[src/rtl/mem_access_unit.sv]
// mem_access_unit
//   MEM-stage consumer of the EXE/MEM pipeline register. Turns load/store
//   control into a req/ack transaction on the data-memory port. It holds the
//   pipeline frozen while an access is outstanding and registers the results
//   into the MEM/WB boundary.
//
//   State | meaning
//   ------+--------------------------------------------------------------
//   IDLE  | no access outstanding; a new op issues mem_req this cycle
//   ACCESS| request outstanding, waiting for mem_ack or the timeout
//
// Ports
//   clk, rst                  clock, asynchronous active-low reset
//   wb_en_in .. dest_in       EXE/MEM register outputs
//   mem_req/we/addr/wdata     data-memory request side (combinational)
//   mem_ack, mem_rdata        data-memory completion side
//   freeze                    stall for upstream stages (combinational)
//   *_out                     registered MEM/WB boundary
//   mem_err                   sticky: timeout or simultaneous read/write seen
module mem_access_unit #(
  parameter logic [31:0] BASE_ADDR = 32'd1024,
  parameter int          AW        = 6,
  parameter int          TIMEOUT   = 16
) (
  input  logic          clk,
  input  logic          rst,
  input  logic          wb_en_in,
  input  logic          mem_r_en_in,
  input  logic          mem_w_en_in,
  input  logic [31:0]   alu_res_in,
  input  logic [31:0]   val_rm_in,
  input  logic [3:0]    dest_in,
  output logic          mem_req,
  output logic          mem_we,
  output logic [AW-1:0] mem_addr,
  output logic [31:0]   mem_wdata,
  input  logic          mem_ack,
  input  logic [31:0]   mem_rdata,
  output logic          freeze,
  output logic          wb_en_out,
  output logic          mem_r_en_out,
  output logic [31:0]   alu_res_out,
  output logic [31:0]   mem_rdata_out,
  output logic [3:0]    dest_out,
  output logic          mem_err
);

  localparam int CW = $clog2(TIMEOUT + 1);
  localparam logic [CW-1:0] CNT_LAST = CW'(TIMEOUT - 1);

  typedef enum logic {IDLE, ACCESS} state_t;

  state_t        state;
  logic [CW-1:0] cnt;
  logic [31:0]   offset;
  logic          mem_op;
  logic          is_load;
  logic          rw_conflict;
  logic          timeout;
  logic          acked;
  logic          complete;

  assign mem_op      = mem_r_en_in | mem_w_en_in;
  // A simultaneous read and write is executed as a write.
  assign is_load     = mem_r_en_in & ~mem_w_en_in;
  assign rw_conflict = mem_r_en_in & mem_w_en_in;

  // The IDLE cycle that issues the request counts as the first waiting
  // cycle, so the count (cleared on entering ACCESS) lags by one and the
  // request is abandoned after TIMEOUT cycles of mem_req.
  assign timeout  = (state == ACCESS) && (cnt == CNT_LAST);

  // Gating with rst drops the request immediately on an async reset.
  assign mem_req  = rst & mem_op & ~timeout;
  assign acked    = mem_req & mem_ack;
  assign freeze   = mem_req & ~mem_ack;
  assign complete = ~mem_op | acked | timeout;

  assign offset    = alu_res_in - BASE_ADDR;
  assign mem_addr  = offset[AW+1:2];
  assign mem_we    = mem_w_en_in;
  assign mem_wdata = (mem_req && mem_w_en_in) ? val_rm_in : 32'd0;

  always_ff @(posedge clk or negedge rst) begin
    if (!rst) begin
      state         <= IDLE;
      cnt           <= '0;
      wb_en_out     <= 1'b0;
      mem_r_en_out  <= 1'b0;
      alu_res_out   <= 32'd0;
      mem_rdata_out <= 32'd0;
      dest_out      <= 4'd0;
      mem_err       <= 1'b0;
    end else begin
      if (timeout || (mem_req && rw_conflict))
        mem_err <= 1'b1;

      case (state)
        IDLE: begin
          if (mem_op && !mem_ack) begin
            state <= ACCESS;
            cnt   <= '0;
          end
        end
        ACCESS: begin
          if (complete)
            state <= IDLE;
          else if (cnt != CNT_LAST)
            cnt <= cnt + 1'b1;
        end
        default: state <= IDLE;
      endcase

      if (complete) begin
        wb_en_out     <= wb_en_in;
        mem_r_en_out  <= is_load;
        alu_res_out   <= alu_res_in;
        dest_out      <= dest_in;
        mem_rdata_out <= (is_load && acked) ? mem_rdata : 32'd0;
      end else begin
        // Bubble into write-back while stalled; data fields hold.
        wb_en_out    <= 1'b0;
        mem_r_en_out <= 1'b0;
      end
    end
  end

endmodule

[config.mk]
export PLATFORM = asap7
export DESIGN_NAME = mem_access_unit
export DESIGN_NICKNAME = d
export VERILOG_FILES = /design/src/rtl/mem_access_unit.sv
export SDC_FILE = /design/constraint.sdc
export NUM_CORES = 1
export LEC_CHECK = 0
export ABC_AREA = 1
export BUFFER_PORTS_ARGS = -buffer_cell BUFx2_ASAP7_75t_R
export CORE_MARGIN = 1
export CORE_UTILIZATION = 47
export CORNER = BC
export CTS_CLUSTER_DIAMETER = 50
export CTS_CLUSTER_SIZE = 14
export DETAILED_ROUTE_END_ITERATION = 6
export PLACE_DENSITY = 0.81
export SETUP_SLACK_MARGIN = 20.0
export SLEW_MARGIN = 30
export SYNTH_ARGS = -nofsm -noshare
export SYNTH_HDL_FRONTEND = slang
export SYNTH_SLANG_ARGS = --single-unit
[constraint.sdc]
# times in ps, capacitances in fF
create_clock -name clk -period 265 [get_ports clk]
set_input_delay 66.25 -clock clk [delete_from_list [all_inputs] [get_ports clk]]
set_output_delay 66.25 -clock clk [all_outputs]
set_load 2 [all_outputs]
# == After elaboration in Yosys (flattened, before gate mapping) ==
# Cells that the tools add are included.
# Widths: inputs -> output; s select.
# op_classes
add_sub_neg,2
eq_ne,5
mux,11
n_bitwise,14
reduce_logical,8
# ops
operator,n
$mux 32,2
$mux 5,3
$pmux 5 s2,1
$sub 8x1->8 const B,1
$and 1x1->1,6
$add 5x1->5 const B,1
$eq 5x4->1 const B,1
$logic_and 1x1->1,5
$ne 5x4->1 const B,1
$not 1->1,5
$mux 1,4
$ne 2x2->1 const B,2
$or 1x1->1,3
$reduce_and 3->1,1
$ne 2x1->1 const B,1
$pmux 1 s2,1
$logic_not 1->1,1
$logic_or 1x1->1,1
# totals
regBits,77

# == Longest topological paths before layout ==
# Gate-level depths: netlist (run 1).
# logic_depth
word_depth,9
mapped_depth,10

# == Least setup slack after synthesis (run 1) ==
# OpenSTA, ideal clock, no wires.
# synth_timing
path_kind,input -> output
from,input mem_w_en_in
to,output mem_wdata[22]
arrival_ps,180.4
path_slack_ps,18.3
cell_stages,6
n_path_buf,2
path_cell_list,BUFx3 OA21x2 OAI21x1 INVx2 BUFx2 AND3x1
# synth_via
elab_chain_len,5
# synth_rtl
element,line_no,source
from (decl),29,"input logic mem_w_en_in,"
$or 1x1->1,63,assign mem_op = mem_r_en_in | mem_w_en_in;
$and 1x1->1 (2 in a row),74,assign mem_req = rst & mem_op & ~timeout;
via mem_req,33,"output logic mem_req,"
$logic_and 1x1->1,82,assign mem_wdata = (mem_req && mem_w_en_in) ? val_rm_in : 32'd0;
$mux 32,82,
to (decl),36,"output logic [31:0] mem_wdata,"
# The timed path passes the listed nets, and every way through them passes these cells.

# == Final worst setup path (run 1) ==
# layout_timing
from,register cnt[0]
to,output mem_wdata[18]
# layout_via
elab_chain_len,6
# layout_rtl
element,line_no,source
from (decl),54,logic [CW-1:0] cnt;
from (signal assigned),109,cnt <= cnt + 1'b1;
$eq 5x4->1,71,assign timeout = (state == ACCESS) && (cnt == CNT_LAST);
$logic_and 1x1->1,71,
$not 1->1,74,
$and 1x1->1,74,
$logic_and 1x1->1,82,
$mux 32,82,
# No other way between the ends.

==> results of run 1 <==
-- power by group --
part	switching (mW)	internal, mW
registers	0.0399	0.376
logic	0.181	0.171
clock network	0.146	0.158
total	0.367	0.704
-- critical path: stages (launching register included) --
cell and delay, ps:
DFFASRHQNx1 50, NOR2x2 16, NAND2x2 11, OAI21x1 11, INVx2 13, BUFx6f 19, AND3x1 20, BUFx3 14
-- cell usage after synthesis --
library cell	n
AND2x2	3
AND3x1	32
AO21x1	38
AO32x1	1
AOI211x1	1
AOI21x1	2
BUFx2	17
BUFx3	4
BUFx6f	8
DFFASRHQNx1	77
INVx1	110
INVx2	2
NAND2x1	5
NAND2x2	2
NAND3x1	2
NOR2x1	43
NOR2x2	2
OA21x2	1
OAI21x1	7
OAI22x1	32
OR2x2	1
OR3x1	1
TIEHIx1	1
XOR2x2	2
-- timing repair --
item	in CTS	in global routing
setup buffers	7	5
endpoints found under the hold margin	0	0
setup endpoints to repair	34	35
gates resized for setup	30	3
gates cloned	1	0
pin swaps	12	3
-- registers in the layout (all words and copies together) (netlist names) --
name           count
alu_res_out       32
mem_r_en_out       1
mem_err            1
wb_en_out          1
dest_out           4
mem_rdata_out     32
state              1
cnt                5
-- per-layer routing --
metal / routed length (µm) / GRT usage (%)
M6: 0 / 0
M2: 453 / 20.4
M4: 230 / 7.17
M5: 67 / 3.89
M7: 0 / 0
M3: 556 / 16.8
-- cell type report --
class / instances / share of cell area [%]
clock buffers: 13 / 2.07
well taps: 78 / 2.89
repair buffers: 242 / 24.0
inverters: 112 / 6.28
clock inverters: 2 / 0.222
tie cells: 77 / 4.28
multi-input cells: 175 / 23.1
flip-flops and latches: 77 / 37.1
-- how the worst max path moves through the flow --
stage	startpoint	to	slack (ps)	depth (start not counted)
2_1_floorplan	mem_w_en_in	mem_wdata[10]	21	6
3_3_place_gp	rst	mem_wdata[17]	10	7
3_5_place_dp	mem_w_en_in	alu_res_out[24]	8	9
4_1_cts	cnt[2]	mem_wdata[31]	-12	7
5_1_grt	cnt[0]	mem_wdata[30]	-14	7
6_report	cnt[0]	mem_wdata[18]	-5	7
-- cells by family (layout without fill, tap and decap cells) --
family | after synthesis | after routing | synth area share [%]
DFF | 77 | 77 | 53.1
buffers and inverters | 141 | 369 | 14.0
xor gates and xnor gates | 2 | 2 | 0.583
other | 1 | 77 | 0.0795
and+or+nand+nor | 91 | 91 | 15.2
AOI/OAI and AO/OA | 82 | 82 | 17.1
-- metrics by stage --
stage	cells	util [%]	cell area (µm²)	total power, mW
floorplan	470	-	58.3	0.635
global placement	748	66.4	75.1	0.747
detailed placement	748	66.4	75.1	0.752
CTS	771	69.1	78.2	1.06
global route	776	69.6	78.7	1.11
finish	776	69.6	78.7	1.07
==> out/results.txt, run 1 <==
clock-pin slew on the worst setup and hold paths: 17 ps
sequential cell area: 29.2 µm²
Final Net Count: 800
Worst Path Arrival: 204 ps
RSZ-0062 raised after global routing: true
fin crit share: 102%
final setup vio count: 32
CP max FO: 16
worst-margin pin slew: 124 ps
Yosys cell types: 24
CTS tree: built
worst setup margin: -5.19 ps
Detailed Route WL: 1310 µm
Max-Cap Viols: 0
Chip Height: 12.8 µm
hold path start: mem_rdata[6]
worst-case clock buffer depth: 2
syn avg cell area: 0.140 µm²
Routed WL per cell: 1.68 µm
root buffer cell: BUFx4
ANT cells: 0
number of I/O pins: 218
multi-input logic area: 18.2 µm²
CP Launch Type: flip-flop
initial detailed-routing violation count: 77
die area: 164 µm²
via count: 4489
Starting Density: 48.6%
post-synth top area share: 53.1%
GPL Wtd Cong: 0.641
Hold EP: mem_rdata_out[6]
Synth area leader: DFFASRHQNx1
Cells after Synth: 394
Pleak: 36.0 nW
fin crit period: 270 ps
final hold vios: 0
Place WS: 7.52 ps
Fillers: 567
slew margin rel.: 61.2%
FF-to-FF End: alu_res_out[3]
most frequent cells in the layout: BUFx2 (193), INVx1 (109), DFFASRHQNx1 (77), TIEHIx1 (77), NOR2x1 (42)
Die W: 12.8 µm
first-pass GRT wire length: 2060 µm
most common cell after layout, fill and taps aside: BUFx2
endpoint type of the worst setup path: primary output
DRT Pass-1 Iters: 4
pwr dens: 13600 mW/mm²
status: finished with violations
ANT nets after route: 0
DR DRC count: 0
fin. max-slew vios: 0
Final Hold Slack: 28.4 ps
largest net degree at the start of global routing: 79
maximum clock frequency: 3700 MHz
r2r setup slk: 25 ps
TritonCTS Buffers: 9
Worst-Skew Late Latency: 46 ps
vias in the first global route: 4294
final setup TNS: -87.7 ps
htree depth: 3
# hold bufs at CTS: 0
Critical R2R Launch: cnt[1]
post-synthesis sequential area ratio: 53.1%
port bufs: 217
HP Class: primary input to flip-flop
total global-route track usage: 9.64%
Syn. warnings: 1
Area Overhead vs Synth: 43.1%
Synth Register Bits: 77
vias per cell: 5.78
FP Rows: 39
share of cells above drive strength 1: 39.1%
Data required, critical path: 199 ps
Post-DP HPWL: 1040 µm
Layout Skew: 2.81 ps
CTS Sinks: 77
mapped cell area: 55.0 µm²
GRT overflow: 0
Core Box Area: 113 µm²
hold path cells: 3
Synth area leaders: DFFASRHQNx1 (53%), INVx1 (8.7%), OAI22x1 (8.5%)
Worst VDD drop: 0.00617 V
Crit Path Class: flip-flop to primary output
failing checks: negative setup slack
Worst Reg-to-Reg Cells: 10
Note: power is estimated with default switching activity, not from simulation.
==> run 2: changes to the inputs <==
--- a/config.mk
+++ b/config.mk
@@ -7,6 +7,7 @@
 export LEC_CHECK = 0
 export ABC_AREA = 1
 export BUFFER_PORTS_ARGS = -buffer_cell BUFx2_ASAP7_75t_R
+export CORE_ASPECT_RATIO = 1.5
 export CORE_MARGIN = 1
 export CORE_UTILIZATION = 47
 export CORNER = BC
==> out/results.txt, run 2 (synthesis gave the netlist of run 1 again) <==
status: finished with violations (unchanged)
failing checks: negative setup slack (unchanged)
Fillers: 609 (was 567)
GRT overflow: 0 (unchanged)
Worst-Skew Late Latency: 46 ps (about the same)
htree depth: 3 (unchanged)
slew margin rel.: 69.7% (was 61.2%)
Worst Path Arrival: 204 ps (about the same)
pwr dens: 13400 mW/mm² (was 13600 mW/mm²)
via count: 4560 (was 4489)
worst setup margin: -5.72 ps (was -5.19 ps)
GPL Wtd Cong: 0.610 (was 0.641)
vias per cell: 5.72 (was 5.78)
M4 WL: 195 µm (was 230 µm)
first-pass GRT wire length: 2120 µm (was 2060 µm)
TritonCTS Buffers: 9 (unchanged)
switch share: 35.4% (was 34.3%)
Starting Density: 48.2% (was 48.6%)
FP Rows: 48 (was 39)
DRT Pass-1 Iters: 4 (unchanged)
Max-Cap Viols: 0 (unchanged)
Overall Power: 1.07 mW (about the same)
worst-margin pin slew: 97.0 ps (was 124 ps)
r2r setup slk: 33 ps (was 25 ps)
largest net degree at the start of global routing: 79 (unchanged)
final setup vio count: 32 (unchanged)
RSZ-0062 raised after global routing: true (unchanged)
Worst VDD drop: 0.00399 V (was 0.00617 V)
Clock power frac: 27.7% (was 28.4%)
Final Net Count: 803 (was 800)
Worst Reg-to-Reg Cells: 10 (unchanged)
maximum clock frequency: 3690 MHz (was 3700 MHz)
clock-pin slew on the worst setup and hold paths: 19 ps (was 17 ps)
Chip Height: 15.3 µm (was 12.8 µm)
CP Launch Type: flip-flop (unchanged)
Detailed Route WL: 1350 µm (was 1310 µm)
crit path from: cnt[2] (was cnt[0])
fin crit share: 102% (about the same)
root buffer cell: BUFx4 (unchanged)
M3 Wirelength: 612 µm (was 556 µm)
Sequential Power Share: 38.8% (about the same)
worst-case clock buffer depth: 2 (unchanged)
fin crit period: 271 ps (was 270 ps)
number of I/O pins: 218 (unchanged)
share of cells above drive strength 1: 39.5% (was 39.1%)
ANT cells: 0 (unchanged)
Critical R2R Launch: cnt[2] (was cnt[1])
Final Hold Slack: 26.9 ps (was 28.4 ps)
switching pwr: 0.379 mW (was 0.367 mW)
Pleak: 36.6 nW (was 36.0 nW)
CTS tree: built (unchanged)
most frequent cells in the layout: BUFx2 (183), INVx1 (109), DFFASRHQNx1 (77), TIEHIx1 (77), BUFx3 (46) (was BUFx2 (193), INVx1 (109), DFFASRHQNx1 (77), TIEHIx1 (77), NOR2x1 (42))
Crit Path Class: flip-flop to primary output (unchanged)
total global-route track usage: 9.85% (was 9.64%)
# hold bufs at CTS: 0 (unchanged)
CP max FO: 7 (was 16)
critical path endpoint: mem_wdata[8] (was mem_wdata[18])
Largest regs: alu_res_out x32, mem_rdata_out x32, cnt x5 (unchanged)
Post-DP HPWL: 1060 µm (was 1040 µm)
combinational power share: 33.5% (was 32.8%)
die area: 165 µm² (was 164 µm²)
ANT nets after route: 0 (unchanged)
Int Power: 0.692 mW (was 0.704 mW)
Area Overhead vs Synth: 45.8% (was 43.1%)
CTS Sinks: 77 (unchanged)
most common cell after layout, fill and taps aside: BUFx2 (unchanged)
initial detailed-routing violation count: 107 (was 77)
final hold vios: 0 (unchanged)
Die W: 10.8 µm (was 12.8 µm)
endpoint type of the worst setup path: primary output (unchanged)
fin. max-slew vios: 0 (unchanged)
Routed WL per cell: 1.69 µm (was 1.68 µm)
vias in the first global route: 4586 (was 4294)
HP Class: primary input to flip-flop (unchanged)
port bufs: 217 (unchanged)
M2 Wirelength: 411 µm (was 453 µm)
FF-to-FF End: wb_en_out (was alu_res_out[3])
Layout Skew: 2.45 ps (was 2.81 ps)
DR DRC count: 0 (unchanged)
Core Box Area: 114 µm² (was 113 µm²)
Data required, critical path: 199 ps (about the same)
[run 2: cell types whose count changed in the layout (fill, tap and decap cells not counted), sizes merged]
cell,delta
INV,+1
BUF,+1
CKINVDC,+1
[run 2: worst min-delay path by stage]
stage | start | endpoint | slack, ps | cells after the start
2_1_floorplan | mem_rdata_out[0] | mem_rdata_out[0] | 38 | 1
3_3_place_gp | mem_rdata_out[13] | mem_rdata_out[13] | 39 | 1
3_5_place_dp | mem_rdata_out[20] | mem_rdata_out[20] | 39 | 1
4_1_cts | mem_rdata[3] | mem_rdata_out[3] | 26 | 3
5_1_grt | mem_rdata[27] | mem_rdata_out[27] | 24 | 3
6_report | mem_rdata[0] | mem_rdata_out[0] | 27 | 3
[run 2: worst max-delay path: stages, from the launching register on]
cell         delay, ps
DFFASRHQNx1         47
NOR2x1              16
NAND2x2             14
OAI21x1             12
INVx3               16
BUFx6f              17
AND3x1              18
BUFx3               14
[run 2: final cells by class]
cell class / instances / area (µm²) / share of cell area (%)
clock inverter: 4 / 0.554 / 0.691
tie: 77 / 3.37 / 4.20
clock buffer: 11 / 1.39 / 1.73
timing repair buffer: 245 / 19.7 / 24.6
tap: 96 / 2.80 / 3.49
multi-input combinational: 175 / 18.3 / 22.8
sequential: 77 / 29.2 / 36.4
inverter: 112 / 4.96 / 6.18
[run 2: power by group through the flow]
stage | logic (mW) | clock network (mW) | registers [mW]
2_1_floorplan | 0.207 | 0 | 0.427
3_3_place_gp | 0.316 | 0 | 0.429
3_5_place_dp | 0.320 | 0 | 0.430
4_1_cts | 0.354 | 0.300 | 0.415
5_1_grt | 0.375 | 0.313 | 0.418
6_report | 0.359 | 0.297 | 0.416
[run 2: metrics by stage]
| stage | cells | TNS (ps) | utilization (%) | cell area, µm² | setup WS (ps) |
|---|---|---|---|---|---|
| 6_report | 797 | -138 | 70.3 | 80.2 | -5.72 |
| 5_1_grt | 797 | -376 | 70.3 | 80.2 | -13.4 |
| 4_1_cts | 795 | -105 | 69.8 | 79.6 | -4.45 |
| 3_5_place_dp | 767 | 0 | 66.4 | 75.7 | 12.0 |
| 3_3_place_gp | 767 | 0 | 66.4 | 75.7 | 15.0 |
| 2_1_floorplan | 470 | 0 | - | 58.3 | 20.5 |
[run 2: what timing repair did]
| item | CTS | global route |
|---|---|---|
| cloned | 4 | 0 |
| endpoints found under the setup margin | 34 | 34 |
| pin swaps | 4 | 1 |
| setup buffers | 9 | 2 |
| resized for setup | 43 | 13 |
[run 2: metal layers]
metal  part of all wire [%]  GRT usage [%]  vias up
M4                       14           6.11      120
M1                        -              -     1723
M6                        0              0        0
M5                      9.6           6.12        0
M3                       45           18.9      401
M7                        0              0        -
M2                       30           17.8     2316
==> run 3: changes to the inputs <==
==> constraint.sdc (replaced) <==
# times in ps, capacitances in fF
create_clock -name clk -period 291 [get_ports clk]
set_input_delay 72.75 -clock clk [delete_from_list [all_inputs] [get_ports clk]]
set_output_delay 72.75 -clock clk [all_outputs]
set_load 2 [all_outputs]
==> out/results.txt, run 3 (synthesis gave the netlist of run 1 again) <==
number of I/O pins: 218 (unchanged)
pwr dens: 12200 mW/mm² (was 13400 mW/mm²)
initial detailed-routing violation count: 109 (was 107)
clock-pin slew on the worst setup and hold paths: 19 ps (about the same)
Layout Skew: 3.28 ps (was 2.45 ps)
Data required, critical path: 218 ps (was 199 ps)
fin. max-slew vios: 0 (unchanged)
Area Overhead vs Synth: 43.3% (was 45.8%)
htree depth: 3 (unchanged)
ANT cells: 0 (unchanged)
Post-DP HPWL: 1080 µm (was 1060 µm)
FP Rows: 48 (unchanged)
root buffer cell: BUFx4 (unchanged)
most frequent cells in the layout: BUFx2 (217), INVx1 (109), DFFASRHQNx1 (77), TIEHIx1 (77), NOR2x1 (43) (was BUFx2 (183), INVx1 (109), DFFASRHQNx1 (77), TIEHIx1 (77), BUFx3 (46))
worst-margin pin slew: 179 ps (was 97.0 ps)
share of cells above drive strength 1: 38.7% (was 39.5%)
Routed WL per cell: 1.69 µm (about the same)
fin crit share: 95.3%
Final Net Count: 796 (was 803)
hold path start: mem_rdata[18] (was mem_rdata[0])
Largest regs: alu_res_out x32, mem_rdata_out x32, cnt x5 (unchanged)
endpoint type of the worst setup path: primary output (unchanged)
total stage count of the critical path: 7 (unchanged)
# hold bufs at CTS: 0 (unchanged)
Crit Path Class: flip-flop to primary output (unchanged)
slew margin rel.: 44.1% (was 69.7%)
Pleak: 35.0 nW (was 36.6 nW)
ANT nets after route: 0 (unchanged)
CP max FO: 17 (was 7)
hold path cells: 3 (unchanged)
Worst Reg-to-Reg Cells: 7 (was 10)
TritonCTS Buffers: 9 (unchanged)
die area: 165 µm² (unchanged)
FF-to-FF End: mem_rdata_out[16] (was wb_en_out)
Core Box Area: 114 µm² (unchanged)
final hold vios: 0 (unchanged)
Hold EP: mem_rdata_out[18] (was mem_rdata_out[0])
via count: 4437 (was 4560)
status: complete, no violations (was finished with violations)
Critical R2R Launch: cnt[0] (was cnt[2])
total global-route track usage: 9.89% (was 9.85%)
HP Class: primary input to flip-flop (unchanged)
Max stage delay cell, worst path: DFFASRHQNx1 (unchanged)
Die W: 10.8 µm (unchanged)
GRT overflow: 0 (unchanged)
WP buf/inv: 3 (unchanged)
worst setup margin: 13.6 ps (was -5.72 ps)
DR DRC count: 0 (unchanged)
CP Cell Sequence: NOR2x1 > NAND2x2 > OAI21x1 > INVx2 > BUFx12f > AND3x1 > BUFx2 (was NOR2x1 > NAND2x2 > OAI21x1 > INVx3 > BUFx6f > AND3x1 > BUFx3)
Chip Height: 15.3 µm (unchanged)
CP Launch Type: flip-flop (unchanged)
vias per cell: 5.61 (was 5.72)
Place WS: 21.1 ps (was 12.0 ps)
r2r setup slk: 27 ps (was 33 ps)
most common cell after layout, fill and taps aside: BUFx2 (unchanged)
first-pass GRT wire length: 2110 µm (was 2120 µm)
port bufs: 217 (unchanged)
GPL Wtd Cong: 0.627 (was 0.610)
Worst VDD drop: 0.00387 V (was 0.00399 V)
Worst Path Arrival: 205 ps (was 204 ps)
final setup vio count: 0 (was 32)
Max-Cap Viols: 0 (unchanged)
CTS tree: built (unchanged)
fin crit period: 277 ps
Worst path top cell family by delay: simple AND/OR/NAND/NOR gates (unchanged)
Worst-Skew Late Latency: 47 ps (was 46 ps)
RSZ-0062 raised after global routing: true (unchanged)
Starting Density: 48.2% (unchanged)
Fillers: 626 (was 609)
Final Hold Slack: 33.1 ps (was 26.9 ps)
worst-case clock buffer depth: 2 (unchanged)
vias in the first global route: 4420 (was 4586)
maximum clock frequency: 3600 MHz
CTS Sinks: 77 (unchanged)
max incr delay on CP: 46 ps (was 47 ps)
final setup TNS: 0 ps (was -138 ps)
DRT Pass-1 Iters: 4 (unchanged)
largest net degree at the start of global routing: 93 (was 79)
Detailed Route WL: 1330 µm (was 1350 µm)
run 3: changes by cell type in the layout (fill, tap and decap cells not counted), sizes merged:
cell,previous run,this run
BUF,256,248
INV,115,117
run 3: cell type report:
type                    count  area, µm²  area share [%]
flip-flops and latches     77       29.2            37.0
repair buffers            238       18.4            23.3
multi-input cells         175       18.2            23.0
inverters                 112       4.94            6.27
tie cells                  77       3.37            4.27
well taps                  96       2.80            3.55
clock buffers              10       1.15            1.46
clock inverters             6      0.816            1.04
run 3: metrics by stage:
step	area (µm²)	util, %	instances	power [mW]
after floorplan	58.3	-	470	0.578
after global placement	75.3	66.0	761	0.677
after detailed placement	75.3	66.0	761	0.682
after CTS	78.4	68.8	787	0.965
after global routing	78.8	69.1	791	0.996
final	78.8	69.1	791	0.963
run 3: where the power goes:
group | internal (mW) | leakage [nW] | total (mW) | switching [mW]
clock network | 0.114 | 1.39 | 0.267 | 0.154
logic | 0.153 | 25.2 | 0.318 | 0.165
registers | 0.342 | 8.40 | 0.378 | 0.0361
total | 0.608 | 35.0 | 0.963 | 0.355
run 3: worst register-to-register path, stage by stage (launching register included):
cell	delay (ps)
DFFASRHQNx1	51
NOR2x2	15
BUFx3	17
AND2x2	18
AOI21x1	11
OAI21x1	18
BUFx24	27
OAI22x1	89
run 3: worst max path at each step:
stage | slack, ps | endpoint | from
2_1_floorplan | 31 | mem_wdata[22] | mem_w_en_in
3_3_place_gp | 25 | mem_wdata[3] | rst
3_5_place_dp | 21 | alu_res_out[0] | mem_w_en_in
4_1_cts | 12 | mem_wdata[5] | cnt[0]
5_1_grt | 6 | mem_wdata[5] | cnt[2]
6_report | 14 | mem_wdata[5] | cnt[3]
run 3: repair_timing:
action | 4_1_cts | 5_1_grt
resized for setup | 7 | 1
setup buffers | 8 | 4
hold endpoints to repair | 0 | 0
setup endpoints to repair | 33 | 32
pin swaps | 2 | 1
gates cloned | 2 | 0
run 3: routing by layer:
layer	wire, µm	part of all wire (%)	vias up	GRT usage, %
M5	99	7.4	0	4.61
M6	0	0	0	0
M2	432	32	2276	18.7
M4	164	12	107	5.34
M7	0	0	-	0
M3	637	48	344	20.1
M1	-	-	1710	-
